[config.mk]
export PLATFORM = ihp-sg13g2
export DESIGN_NAME = instr_fetch_queue_flat
export DESIGN_NICKNAME = d
export VERILOG_FILES = /design/src/rtl/mips_pkg.sv /design/src/rtl/instr_fetch_queue_if.sv /design/src/rtl/fq_ptr_ctrl.sv /design/src/rtl/instr_fetch_queue.sv /design/src/flat_wrapper.sv
export SDC_FILE = /design/constraint.sdc
export NUM_CORES = 1
export LEC_CHECK = 0
export ABC_AREA = 1
export BUFFER_PORTS_ARGS = -buffer_cell sg13g2_buf_2
export CORE_AREA = 18 18 222 225
export DETAILED_ROUTE_END_ITERATION = 7
export DIE_AREA = 0 0 240 243
export PLACE_DENSITY = 0.79
export RECOVER_POWER = 50
export SYNTH_ARGS = -nofsm -noshare
export SYNTH_HDL_FRONTEND = slang
export SYNTH_SLANG_ARGS = --single-unit
[constraint.sdc]
create_clock -name clk -period 2.7 [get_ports clk]
set_input_delay 0.54 -clock clk [delete_from_list [all_inputs] [get_ports clk]]
set_output_delay 0.54 -clock clk [all_outputs]
set_load 0.03 [all_outputs]
[src/rtl/mips_pkg.sv]
// Shared MIPS pipeline definitions used by the fetch queue.
package mips_pkg;

   localparam logic [31:0] NOP_INSTR = 32'h00000000;
   localparam logic [31:0] RESET_PC  = 32'h00003000;

   typedef struct packed {
      logic [31:0] pc;
      logic [31:0] instr;
   } fq_entry_t;

endpackage

[src/rtl/instr_fetch_queue_if.sv]
// Fetch-to-decode bus of the instruction fetch queue.
interface instr_fetch_queue_if #(
   parameter int unsigned DEPTH  = 4,
   parameter int unsigned DATA_W = 32
);
   localparam int unsigned CNT_W = $clog2(DEPTH + 1);

   logic              in_valid;
   logic [DATA_W-1:0] in_pc;
   logic [DATA_W-1:0] in_instr;
   logic              in_ready;
   logic              out_valid;
   logic              out_ready;
   logic [DATA_W-1:0] out_pc;
   logic [DATA_W-1:0] out_pc8;
   logic [DATA_W-1:0] out_instr;
   logic              flush;
   logic [CNT_W-1:0]  count;

   // Pipeline side: fetch pushes, decode pops, redirect flushes.
   modport master (
      output in_valid, in_pc, in_instr, out_ready, flush,
      input  in_ready, out_valid, out_pc, out_pc8, out_instr, count
   );

   // Queue side.
   modport slave (
      input  in_valid, in_pc, in_instr, out_ready, flush,
      output in_ready, out_valid, out_pc, out_pc8, out_instr, count
   );
endinterface

[src/rtl/fq_ptr_ctrl.sv]
// Pointer/occupancy control for the fetch queue: push/pop/flush priority.
module fq_ptr_ctrl #(
   parameter int unsigned DEPTH = 4,
   localparam int unsigned PTR_W = $clog2(DEPTH),
   localparam int unsigned CNT_W = $clog2(DEPTH + 1)
) (
   input  logic             clk,
   input  logic             reset,
   input  logic             in_valid,
   input  logic             out_ready,
   input  logic             flush,
   output logic             in_ready,
   output logic             out_valid,
   output logic             wr_en,
   output logic [PTR_W-1:0] wr_ptr,
   output logic [PTR_W-1:0] rd_ptr,
   output logic [CNT_W-1:0] count
);

   logic [PTR_W-1:0] wr_ptr_d, wr_ptr_q;
   logic [PTR_W-1:0] rd_ptr_d, rd_ptr_q;
   logic [CNT_W-1:0] count_d, count_q;
   logic             push, pop;

   // Handshakes depend on state only; next-state applies reset > flush > push/pop.
   always_comb begin
      wr_ptr_d  = wr_ptr_q;
      rd_ptr_d  = rd_ptr_q;
      count_d   = count_q;
      in_ready  = (count_q < CNT_W'(DEPTH));
      out_valid = (count_q != '0);
      push      = in_valid & in_ready;
      pop       = out_valid & out_ready;
      wr_en     = push & ~flush & ~reset;
      if (reset || flush) begin
         wr_ptr_d = '0;
         rd_ptr_d = '0;
         count_d  = '0;
      end else begin
         // DEPTH is a power of two, so pointers wrap naturally.
         if (push) wr_ptr_d = wr_ptr_q + PTR_W'(1);
         if (pop)  rd_ptr_d = rd_ptr_q + PTR_W'(1);
         if (push && !pop)      count_d = count_q + CNT_W'(1);
         else if (pop && !push) count_d = count_q - CNT_W'(1);
      end
   end

   // State register; synchronous reset is folded into the next-state logic.
   always_ff @(posedge clk) begin
      wr_ptr_q <= wr_ptr_d;
      rd_ptr_q <= rd_ptr_d;
      count_q  <= count_d;
   end

   assign wr_ptr = wr_ptr_q;
   assign rd_ptr = rd_ptr_q;
   assign count  = count_q;

endmodule

[src/rtl/instr_fetch_queue.sv]
// Circular FIFO of {PC, instruction} between IF and ID, with single-cycle flush.
module instr_fetch_queue
   import mips_pkg::*;
#(
   parameter int unsigned DEPTH  = 4,
   parameter int unsigned DATA_W = 32
) (
   input logic                clk,
   input logic                reset,
   instr_fetch_queue_if.slave bus
);

   localparam int unsigned PTR_W = $clog2(DEPTH);

   fq_entry_t        storage_d [DEPTH];
   fq_entry_t        storage_q [DEPTH];
   fq_entry_t        head;
   logic             wr_en;
   logic             out_valid;
   logic [PTR_W-1:0] wr_ptr, rd_ptr;

   fq_ptr_ctrl #(
      .DEPTH(DEPTH)
   ) u_ptr_ctrl (
      .clk       (clk),
      .reset     (reset),
      .in_valid  (bus.in_valid),
      .out_ready (bus.out_ready),
      .flush     (bus.flush),
      .in_ready  (bus.in_ready),
      .out_valid (out_valid),
      .wr_en     (wr_en),
      .wr_ptr    (wr_ptr),
      .rd_ptr    (rd_ptr),
      .count     (bus.count)
   );

   // Storage changes only on an accepted, non-flushed push; pops leave it untouched.
   always_comb begin
      storage_d = storage_q;
      if (wr_en) begin
         storage_d[wr_ptr] = '{pc: bus.in_pc, instr: bus.in_instr};
      end
   end

   // Storage register, deliberately not reset.
   always_ff @(posedge clk) begin
      storage_q <= storage_d;
   end

   // Head read mux; an empty queue shows a nop at PC 0.
   always_comb begin
      head = '{pc: '0, instr: NOP_INSTR};
      if (out_valid) head = storage_q[rd_ptr];
   end

   assign bus.out_valid = out_valid;
   assign bus.out_pc    = head.pc;
   assign bus.out_instr = head.instr;
   assign bus.out_pc8   = head.pc + DATA_W'(8);

endmodule

[src/flat_wrapper.sv]
// flat-port wrapper written by rule: the top's interface ports become plain ports
module instr_fetch_queue_flat import mips_pkg::*;
#(
   parameter int unsigned DEPTH  = 4,
   parameter int unsigned DATA_W = 32
)
  (clk, reset, bus_in_valid, bus_in_pc, bus_in_instr, bus_out_ready, bus_flush, bus_in_ready, bus_out_valid, bus_out_pc, bus_out_pc8, bus_out_instr, bus_count);
  instr_fetch_queue_if #(.DEPTH(DEPTH), .DATA_W(DATA_W)) bus_i ();
  input logic clk;
  input logic reset;
  input wire logic [$bits(bus_i.in_valid)-1:0] bus_in_valid;
  input wire logic [$bits(bus_i.in_pc)-1:0] bus_in_pc;
  input wire logic [$bits(bus_i.in_instr)-1:0] bus_in_instr;
  input wire logic [$bits(bus_i.out_ready)-1:0] bus_out_ready;
  input wire logic [$bits(bus_i.flush)-1:0] bus_flush;
  output wire logic [$bits(bus_i.in_ready)-1:0] bus_in_ready;
  output wire logic [$bits(bus_i.out_valid)-1:0] bus_out_valid;
  output wire logic [$bits(bus_i.out_pc)-1:0] bus_out_pc;
  output wire logic [$bits(bus_i.out_pc8)-1:0] bus_out_pc8;
  output wire logic [$bits(bus_i.out_instr)-1:0] bus_out_instr;
  output wire logic [$bits(bus_i.count)-1:0] bus_count;
  assign bus_i.in_valid = bus_in_valid;
  assign bus_i.in_pc = bus_in_pc;
  assign bus_i.in_instr = bus_in_instr;
  assign bus_i.out_ready = bus_out_ready;
  assign bus_i.flush = bus_flush;
  assign bus_in_ready = bus_i.in_ready;
  assign bus_out_valid = bus_i.out_valid;
  assign bus_out_pc = bus_i.out_pc;
  assign bus_out_pc8 = bus_i.out_pc8;
  assign bus_out_instr = bus_i.out_instr;
  assign bus_count = bus_i.count;
  instr_fetch_queue #(.DEPTH(DEPTH), .DATA_W(DATA_W)) u_core (.clk(clk), .reset(reset), .bus(bus_i));
endmodule
==> results.json, run 1 <==
{
  "vdd_ir_drop_max_uv": 7223,
  "crit_path_max_fanout": 7,
  "areaGrowthSynthToFinish_pct": 27.41,
  "ant_nets": 0,
  "grt_usage": 0.1112,
  "die-width_um": 240,
  "max_freq_mhz": 359.1,
  "synth_cell_types": 29,
  "dp.cells": 2072,
  "final_cell_area_um2": 30170,
  "clockBufferDepth": 3,
  "hold_class": "flip-flop to flip-flop",
  "arrival_ps": 2240,
  "grt_max_degree": 9,
  "drv_fanout": 0,
  "maxCapViolations": 0,
  "n_tap_cell": 0,
  "period_share": 1.031,
  "dpl.hpwl_mm": 36.98,
  "diodes": 0,
  "max_stage_delay_ps": 220,
  "final_cell_mix": "o21ai_1, nand2_1, tiehi",
  "drive_above_1_share": 0.1362,
  "p_leak_uw": 0.9008,
  "yosysSeqAreaShare": 0.5441,
  "initial_core_util": 0.5700,
  "syn_area_um2": 23680,
  "dr_total_vias": 11883,
  "wirelength_mm": 49.25,
  "final_util": 0.7262,
  "setup_viol": 7,
  "nets": 2237,
  "grt_pass1_vias": 12039,
  "crit_chain": "buf_8, buf_8, nor2_2, nand3b_1, nand2_1, nand2_2, nor3_2, nand4_1, buf_2, nor3_2, nand4_1, buf_4, nor3_2, nand2_1, xnor2_1, buf_2",
  "port_buffers": 169,
  "endpoint_kind": "output pin",
  "drt_iter0_drc": 673,
  "rsz0062_at_grt": "true",
  "io_pins": 170,
  "cp-start-kind": "flip-flop",
  "crit_type": "flip-flop to output pin",
  "gp_congestion": 0.5143,
  "htreeDepth": 3,
  "p_per_area_nw_per_um2": 362.1,
  "violations": "negative setup slack",
  "ys_ff_latch": 263,
  "crit_slowest_cell": "dfrbpq_2",
  "cts_buffers": 42,
  "critical_path_required_ps": 2160,
  "fillers": 1921,
  "placed_area_um2": 27410,
  "syn_inst": 1579,
  "coreArea_um2": 41540,
  "status": "complete, but fails checks",
  "hold_viol": 0,
  "hold_buffers": 0,
  "final_cells": 2174,
  "timing.final.crit_period_ps": 2785,
  "wl_per_cell_um": 22.65,
  "max_slew_margin": 0.8366,
  "wl_metal3_mm": 21.23,
  "routed_via_density": 5.466,
  "cts.reportedPaths.clkPinSlew_ps": 30,
  "holdWs_ps": 286.1,
  "cts.sinks": 263,
  "setup_slack_ps": -84.79,
  "dieArea_um2": 58320,
  "rows": 54,
  "syn_area_per_cell_um2": 15.00,
  "cts_tree": "done",
  "die_h_um": 243,
  "worst_slew_pin_slew_ps": 409.7,
  "drc": 0,
  "cpMostUsedCell": "nor3_2",
  "synth.yosys.warnings": 1,
  "mostFrequentLayoutCell": "o21ai_1",
  "drt-metal2-wl_mm": 26.35,
  "drtPass1Iterations": 4,
  "overflow": 0,
  "grt_pass1_wl_mm": 78.06,
  "slew_viol_final": 0,
  "dr_wl_metal4_mm": 1.666,
  "skew_ps": 3.995,
  "antenna_found_initial": 0,
  "clockRootBuffer": "buf_8",
  "clk_latency_ps": 300
}
-- cell families after synthesis --
family	after synthesis	share of synthesized area
compound gates	464	0.1788
simple gates	538	0.1808
mux	1	0.0007663
flops	263	0.5441
other cells	1	0.0003065
xor+xnor	18	0.01103
buf+inv	294	0.08414
-- per-stage QoR --
stage / TNS (ps) / total power, µW / worst slack (ps)
detailed placement: 0 / 7304 / 19.01
global route: -3308 / 11250 / -240.2
global placement: 0 / 7254 / 129.1
finish: -393.3 / 10920 / -84.79
CTS: -59.85 / 10910 / -18.66
floorplan: 0 / 6906 / 146.4
-- synthesized netlist by cell type (all sizes together) --
| cell | instances | area share |
|---|---|---|
| a21oi | 126 | 0.049 |
| a22oi | 4 | 0.0018 |
| buf | 113 | 0.042 |
| dfrbpq | 263 | 0.54 |
| inv | 181 | 0.042 |
| mux2 | 1 | 0.00077 |
| nand2 | 315 | 0.097 |
| nand2b | 84 | 0.032 |
| nand3 | 54 | 0.021 |
| nand3b | 2 | 0.0011 |
| nand4 | 5 | 0.0023 |
| nor2 | 61 | 0.019 |
| nor2b | 5 | 0.0022 |
| nor3 | 11 | 0.0057 |
| nor4 | 1 | 0.00046 |
| o21ai | 334 | 0.13 |
| tiehi | 1 | 0.00031 |
| xnor2 | 16 | 0.0098 |
| xor2 | 2 | 0.0012 |
-- registers in the layout, indices dropped and copies added, names as in the netlist --
| signal | cells |
|---|---|
| u_core.u_ptr_ctrl.count | 3 |
| u_core.storage_q | 256 |
| u_core.u_ptr_ctrl.wr_ptr | 2 |
| u_core.u_ptr_ctrl.rd_ptr | 2 |
-- worst max-delay path, delay by kind of cell, from the launching register on --
kind | cells | cell delay, ps
buffers and inverters | 5 | 550
AND/OR/NAND/NOR | 10 | 1070
XOR/XNOR | 1 | 110
flip-flops | 1 | 220
-- final cells by class --
type	count	area (µm²)	area share
multi-input combinational	1021	8905	0.2952
timing repair buffer	396	3420	0.1134
sequential	263	12890	0.4273
tie	263	1909	0.06327
clock buffer	49	2027	0.06718
clock inverter	1	5.443	0.0001804
inverter	181	1011	0.03350
-- final timing paths --
kind	endpoint	slack (ps)	startpoint	depth (start not counted)
worst max-delay path	bus_out_pc8[29]	-80	u_core.u_ptr_ctrl.rd_ptr[0]$_SDFFE_PP0P_	16
worst min-delay path	u_core.storage_q[157]$_DFFE_PP_	290	u_core.storage_q[157]$_DFFE_PP_	2
worst max register to register	u_core.u_ptr_ctrl.count[2]$_SDFFE_PP0P_	580	u_core.u_ptr_ctrl.count[2]$_SDFFE_PP0P_	16
worst min register to register	u_core.storage_q[157]$_DFFE_PP_	290	u_core.storage_q[157]$_DFFE_PP_	2
-- power breakdown --
part           internal (µW)  total (µW)  switching, µW
registers               5920        6090            168
logic                    493        1270            775
clock network           2390        3570           1180
-- metal layers --
layer | GRT usage | up-vias | part of all wire
Metal5 | 0 | - | 0.000061
Metal4 | 0.002819 | 2 | 0.034
Metal3 | 0.1723 | 297 | 0.43
Metal2 | 0.2830 | 5357 | 0.53
Metal1 | - | 6227 | -
-- repair_timing --
action                                 CTS  global route
endpoints found under the hold margin    0             0
setup buffers                           55            12
gates resized for setup                 37            44
cloned                                   0             0
setup endpoints to repair               43            48
pin swaps                                9            19
Power figures use the tool's default switching activity.
==> run 2: changes to the inputs <==
SYNTH_HIERARCHICAL = 1   (was default)
==> results.json, run 2 <==
{
  "status": "complete, but fails checks",
  "violations": "negative setup slack",
  "grt_max_degree": 9,
  "wl_per_cell_um": 22.14,
  "cts.sinks": 263,
  "skew_ps": 10.65,
  "largest-register": "u_core/storage_q",
  "final_cells": 2231,
  "routed_via_density": 5.407,
  "synth.yosys.warnings": 5,
  "coreArea_um2": 41540,
  "mostFrequentLayoutCell": "o21ai_1",
  "wirelength_mm": 49.39,
  "clockBufferDepth": 3,
  "rr_worst_depth": 9,
  "internal-power_uw": 8813,
  "synth_cell_types": 26,
  "port_buffers": 169,
  "synth.cells.most_frequent": "o21ai_1, nand2_1, dfrbpq_1, inv_1, a21oi_1",
  "n_tap_cell": 0,
  "dpl.hpwl_mm": 36.98,
  "placed_area_um2": 27920,
  "io_pins": 170,
  "hold_depth": 2,
  "wl_metal3_mm": 21.44,
  "yosysSeqAreaShare": 0.5422,
  "reg2reg_slack_ps": 970,
  "ys_top_cells_by_area": "dfrbpq_1, o21ai_1, nand2_1",
  "max_stage_delay_ps": 200,
  "combPwrFrac": 0.120,
  "min_from": "u_core/storage_q[155]$_DFFE_PP_",
  "drt_iter0_drc": 591,
  "routed.top_layer": "Metal4",
  "cp-start-kind": "flip-flop",
  "clk_latency_ps": 310,
  "cts_buffers": 42,
  "grt_usage": 0.1106,
  "pwr-share-seq": 0.554,
  "grt_pass1_vias": 12222,
  "arrival_ps": 2560,
  "drc": 0,
  "grt_pass1_wl_mm": 77.75,
  "critical_path_required_ps": 2160,
  "gp_congestion": 0.5658,
  "ys_ff_latch": 263,
  "largest_reg_flops": 256,
  "drive_above_1_share": 0.1416,
  "worst_slew_pin_slew_ps": 336.1,
  "crit_chain": "buf_8, inv_8, buf_8, nor2_2, nor3_2, inv_1, nand2_2, nand4_1, nor3_2, nand4_1, buf_2, nor3_2, nand4_1, nor3_2, nand3_1, buf_4, nor3_2, nand3_1, nand2_2, buf_8",
  "cp-startpoint": "u_core/u_ptr_ctrl/rd_ptr[0]$_SDFFE_PP0P_",
  "setup_viol": 19,
  "dr_total_vias": 12062,
  "syn_area_per_cell_um2": 14.98,
  "drtPass1Iterations": 4,
  "yosys.area.top_type_share": 0.5422,
  "timing.final.crit_period_ps": 3098,
  "max_freq_mhz": 322.8,
  "dieArea_um2": 58320,
  "p_total_uw": 10950,
  "ant_nets": 0,
  "cts.reportedPaths.clkPinSlew_ps": 30,
  "synthFlopType": "dfrbpq_1",
  "antenna_found_initial": 0,
  "cts_tree": "done",
  "crit_path_max_fanout": 8,
  "die_h_um": 243,
  "setup_slack_ps": -398.4,
  "maxCapViolations": 0,
  "yosysTopAreaCell": "dfrbpq_1",
  "crit_slowest_cell": "dfrbpq_2",
  "clockRootBuffer": "buf_8",
  "finalSetupTns_ps": -4742,
  "initial_core_util": 0.5720,
  "hold_path_end": "u_core/storage_q[155]$_DFFE_PP_",
  "htreeDepth": 3,
  "final_cell_mix": "o21ai_1, nand2_1, tiehi",
  "drv_fanout": 0,
  "cpMostUsedCell": "nor3_2",
  "dp.cells": 2130,
  "drt-metal2-wl_mm": 26.47,
  "p_leak_uw": 0.8856,
  "final_cell_area_um2": 30660,
  "rsz0062_at_grt": "true",
  "p_clk_frac": 0.326,
  "dr_wl_metal4_mm": 1.479,
  "diodes": 0,
  "swShare": 0.1952,
  "reg2reg_to": "u_core/storage_q[72]$_DFFE_PP_",
  "nets": 2294,
  "period_share": 1.148,
  "hold_class": "flip-flop to flip-flop",
  "rows": 54,
  "hold_viol": 0,
  "p_per_area_nw_per_um2": 357.2,
  "syn_area_um2": 23760,
  "die-width_um": 240,
  "slew_viol_final": 0,
  "yosysMostFrequentCell": "o21ai_1",
  "endpoint_kind": "output pin",
  "areaGrowthSynthToFinish_pct": 29.02,
  "overflow": 0,
  "worstReg2RegStart": "u_core/u_ptr_ctrl/count[2]$_SDFFE_PP0P_",
  "crit_type": "flip-flop to output pin",
  "vdd_ir_drop_max_uv": 9375,
  "max_slew_margin": 0.8660,
  "syn_inst": 1586,
  "p_switching_uw": 2138
}
[run 2: cell types whose count changed in the layout (fill, tap and decap cells not counted), moves of 3 or more]
cell	delta
buf_1	+30
buf_2	+14
nor2b_1	+12
nand2_2	-8
nor2_2	+8
buf_8	+6
nand3_1	+6
xnor2_1	-6
nand2b_1	-4
nor2_1	-4
inv_2	-3
nand2_1	+3
[run 2: logic make-up (layout without fill, tap and decap cells)]
group	count (synthesis)	in the layout	synth area share
DFF	263	263	0.5422
xor gates and xnor gates	13	13	0.007941
AOI/OAI and AO/OA	464	464	0.1775
other	2	263	0.0006108
and+or+nand+nor	553	553	0.1868
buffers and inverters	291	675	0.08498
[run 2: worst max path at each step]
stage          cells past startpoint              end
2_1_floorplan                     14  bus_out_pc8[29]
3_3_place_gp                      16  bus_out_pc8[31]
3_5_place_dp                      17  bus_out_pc8[30]
4_1_cts                           17  bus_out_pc8[29]
5_1_grt                           20  bus_out_pc8[30]
6_report                          20  bus_out_pc8[30]
[run 2: worst max-delay path, delay by kind of cell, from the launching register on]
family | cells | cell delay (ps)
buffers and inverters | 7 | 580
AND/OR/NAND/NOR | 13 | 1470
flip-flops | 1 | 200
[run 2: area by class of cell]
class	count	area, µm²
sequential	263	12890
timing repair buffer	444	3847
clock buffer	49	2027
clock inverter	1	5.443
fill	1864	10880
multi-input combinational	1030	8958
inverter	181	1023
tie	263	1909
[run 2: what timing repair did]
item	4_1_cts	5_1_grt
setup endpoints to repair	27	55
hold buffers	0	0
hold endpoints to repair	0	0
pin swaps	16	11
gates resized for setup	41	47
setup buffers	56	11
[run 2: per-stage QoR]
| step | setup slack, ps | utilization | hold WS [ps] |
|---|---|---|---|
| after floorplan | -108.0 | - | 265.7 |
| after global placement | 52.63 | 0.6721 | 274.8 |
| after detailed placement | -66.79 | 0.6721 | 278.7 |
| after CTS | -239.6 | 0.7341 | 286.9 |
| after global routing | -595.7 | 0.7380 | 298.3 |
| final | -398.4 | 0.7380 | 284.3 |
[run 2: power groups by stage]
| stage | logic [µW] | registers, µW | clock network, µW |
|---|---|---|---|
| 2_1_floorplan | 853 | 6050 | 0 |
| 3_3_place_gp | 1200 | 6090 | 0 |
| 3_5_place_dp | 1240 | 6110 | 0 |
| 4_1_cts | 1280 | 6070 | 3580 |
| 5_1_grt | 1450 | 6100 | 3730 |
| 6_report | 1320 | 6070 | 3570 |
[run 2: routing by layer]
metal / GRT usage / vias up
Metal3: 0.1717 / 270
Metal2: 0.2803 / 5444
Metal1: - / 6348
Metal5: 0 / -
Metal4: 0.003277 / 0
==> run 3: changes to the inputs <==
CELL_PAD_IN_SITES_DETAIL_PLACEMENT = 0   (was default)
CELL_PAD_IN_SITES_GLOBAL_PLACEMENT = 1   (was default)
CORE_AREA = 18 18 247 250   (was 18 18 222 225)
DIE_AREA = 0 0 265 268   (was 0 0 240 243)
==> results.json, run 3 (synthesized netlist as in run 2, its figures left out) <==
{
  "cts_tree": "done",
  "reg2reg_slack_ps": 910,
  "rr_worst_depth": 7,
  "maxCapViolations": 0,
  "die_h_um": 268,
  "grt_max_degree": 9,
  "dieArea_um2": 71020,
  "coreArea_um2": 52680,
  "diodes": 0,
  "overflow": 0,
  "violations": "negative setup slack",
  "setup_viol": 15,
  "worst_slew_pin_slew_ps": 752.8,
  "critical_path_required_ps": 2160,
  "max_slew_margin": 0.6998,
  "ant_nets": 0,
  "max_freq_mhz": 339.8,
  "vdd_ir_drop_max_uv": 31890,
  "fillers": 2974,
  "hold_depth": 2,
  "drive_above_1_share": 0.1523,
  "grt_pass1_wl_mm": 76.92,
  "pre_cts_ws_ps": -47.96,
  "io_pins": 170,
  "hold_viol": 0,
  "clockRootBuffer": "buf_8",
  "crit_path_max_fanout": 7,
  "nets": 2282,
  "initial_core_util": 0.4511,
  "period_share": 1.090,
  "setup_slack_ps": -243.1,
  "placed_area_um2": 28110,
  "grt_pass1_vias": 11999,
  "die-width_um": 265,
  "largest-register": "u_core/storage_q",
  "rsz0062_at_grt": "true",
  "worstReg2RegStart": "u_core/u_ptr_ctrl/count[2]$_SDFFE_PP0P_",
  "wl_per_cell_um": 22.23,
  "p_leak_uw": 1.534,
  "drt_iter0_drc": 473,
  "slew_viol_final": 0,
  "areaGrowthSynthToFinish_pct": 29.27,
  "status": "complete, but fails checks",
  "dr_total_vias": 11570,
  "mostFrequentLayoutCell": "o21ai_1",
  "finalSetupTns_ps": -2179,
  "p_per_area_nw_per_um2": 356.4,
  "cts_buffers": 42,
  "cp-start-kind": "flip-flop",
  "n_tap_cell": 0,
  "crit_type": "flip-flop to output pin",
  "clockBufferDepth": 3,
  "endpoint_kind": "output pin",
  "rows": 61,
  "min_from": "u_core/storage_q[82]$_DFFE_PP_",
  "drv_fanout": 0,
  "htreeDepth": 3,
  "drtPass1Iterations": 4,
  "grt_usage": 0.08932,
  "largest_reg_flops": 256,
  "clk_latency_ps": 310,
  "arrival_ps": 2400,
  "antenna_found_initial": 0,
  "port_buffers": 169,
  "timing.final.crit_period_ps": 2943,
  "gp_congestion": 0.5396,
  "reg2reg_to": "u_core/storage_q[47]$_DFFE_PP_",
  "final_cell_area_um2": 30720,
  "routed_via_density": 5.214,
  "hold_path_end": "u_core/storage_q[82]$_DFFE_PP_",
  "final_cell_mix": "o21ai_1, nand2_1, tiehi",
  "drc": 0,
  "skew_ps": 5.343,
  "cts.sinks": 263,
  "cts.reportedPaths.clkPinSlew_ps": 30,
  "wirelength_mm": 49.32,
  "hold_class": "flip-flop to flip-flop",
  "holdWs_ps": 285.9,
  "dpl.hpwl_mm": 38.33,
  "p_total_uw": 10950
}
-- run 3: worst max-delay path by stage --
stage                                                  start              end  slack [ps]  cells past startpoint
detailed placement  u_core/u_ptr_ctrl/rd_ptr[1]$_SDFFE_PP0P_  bus_out_pc8[28]         -50                     14
finish              u_core/u_ptr_ctrl/rd_ptr[0]$_SDFFE_PP0P_  bus_out_pc8[25]        -240                     18
global route        u_core/u_ptr_ctrl/rd_ptr[0]$_SDFFE_PP0P_  bus_out_pc8[28]        -470                     17
global placement    u_core/u_ptr_ctrl/rd_ptr[0]$_SDFFE_PP0P_  bus_out_pc8[28]         -20                     16
CTS                 u_core/u_ptr_ctrl/rd_ptr[0]$_SDFFE_PP0P_  bus_out_pc8[28]        -260                     17
floorplan            u_core/u_ptr_ctrl/count[2]$_SDFFE_PP0P_  bus_out_pc8[29]        -110                     14
-- run 3: critical path: stages (launching register included) --
cell	delay [ps]
dfrbpq_2	190
buf_8	90
inv_8	30
nand2_2	40
nand3_1	60
nor2b_2	120
nand4_1	160
nor3_2	130
nand4_1	180
nor3_2	120
nand4_1	130
buf_4	110
nor3_2	130
nand3_1	110
buf_4	110
buf_1	70
buf_2	80
xnor2_1	100
buf_2	150
-- run 3: layout make-up --
type                       instances  area, µm²  share of cell area
sequential                       263      12890              0.4197
multi-input combinational       1030       8987              0.2925
inverter                         181       1023             0.03331
tie                              263       1909             0.06213
clock inverter                     1      5.443           0.0001772
clock buffer                      49       2027             0.06597
timing repair buffer             432       3876              0.1262
-- run 3: metrics by stage --
step           std cells    util
6_report            2219  0.5831
5_1_grt             2219  0.5831
4_1_cts             2212  0.5794
3_5_place_dp        2133  0.5335
3_3_place_gp        2133  0.5335
2_1_floorplan       1847       -
-- run 3: where the power goes --
part / switching (µW) / internal (µW)
registers: 160 / 5910
logic: 778 / 514
clock network: 1200 / 2390
total: 2140 / 8810
-- run 3: what timing repair did --
item / in CTS / in global routing
pin swaps: 7 / 15
hold buffers: 0 / 0
gates resized for setup: 37 / 34
setup buffers: 29 / 10
endpoints found under the setup margin: 21 / 34
hold endpoints to repair: 0 / 0
-- run 3: per-layer routing --
layer / wire length (µm) / share of wire / global-route usage / vias up
Metal3: 22200 / 0.45 / 0.1507 / 81
Metal1: - / - / - / 6340
Metal2: 26760 / 0.54 / 0.2110 / 5147
Metal5: 5 / 0.00010 / 0 / -
Metal4: 349 / 0.0071 / 0.0005975 / 2
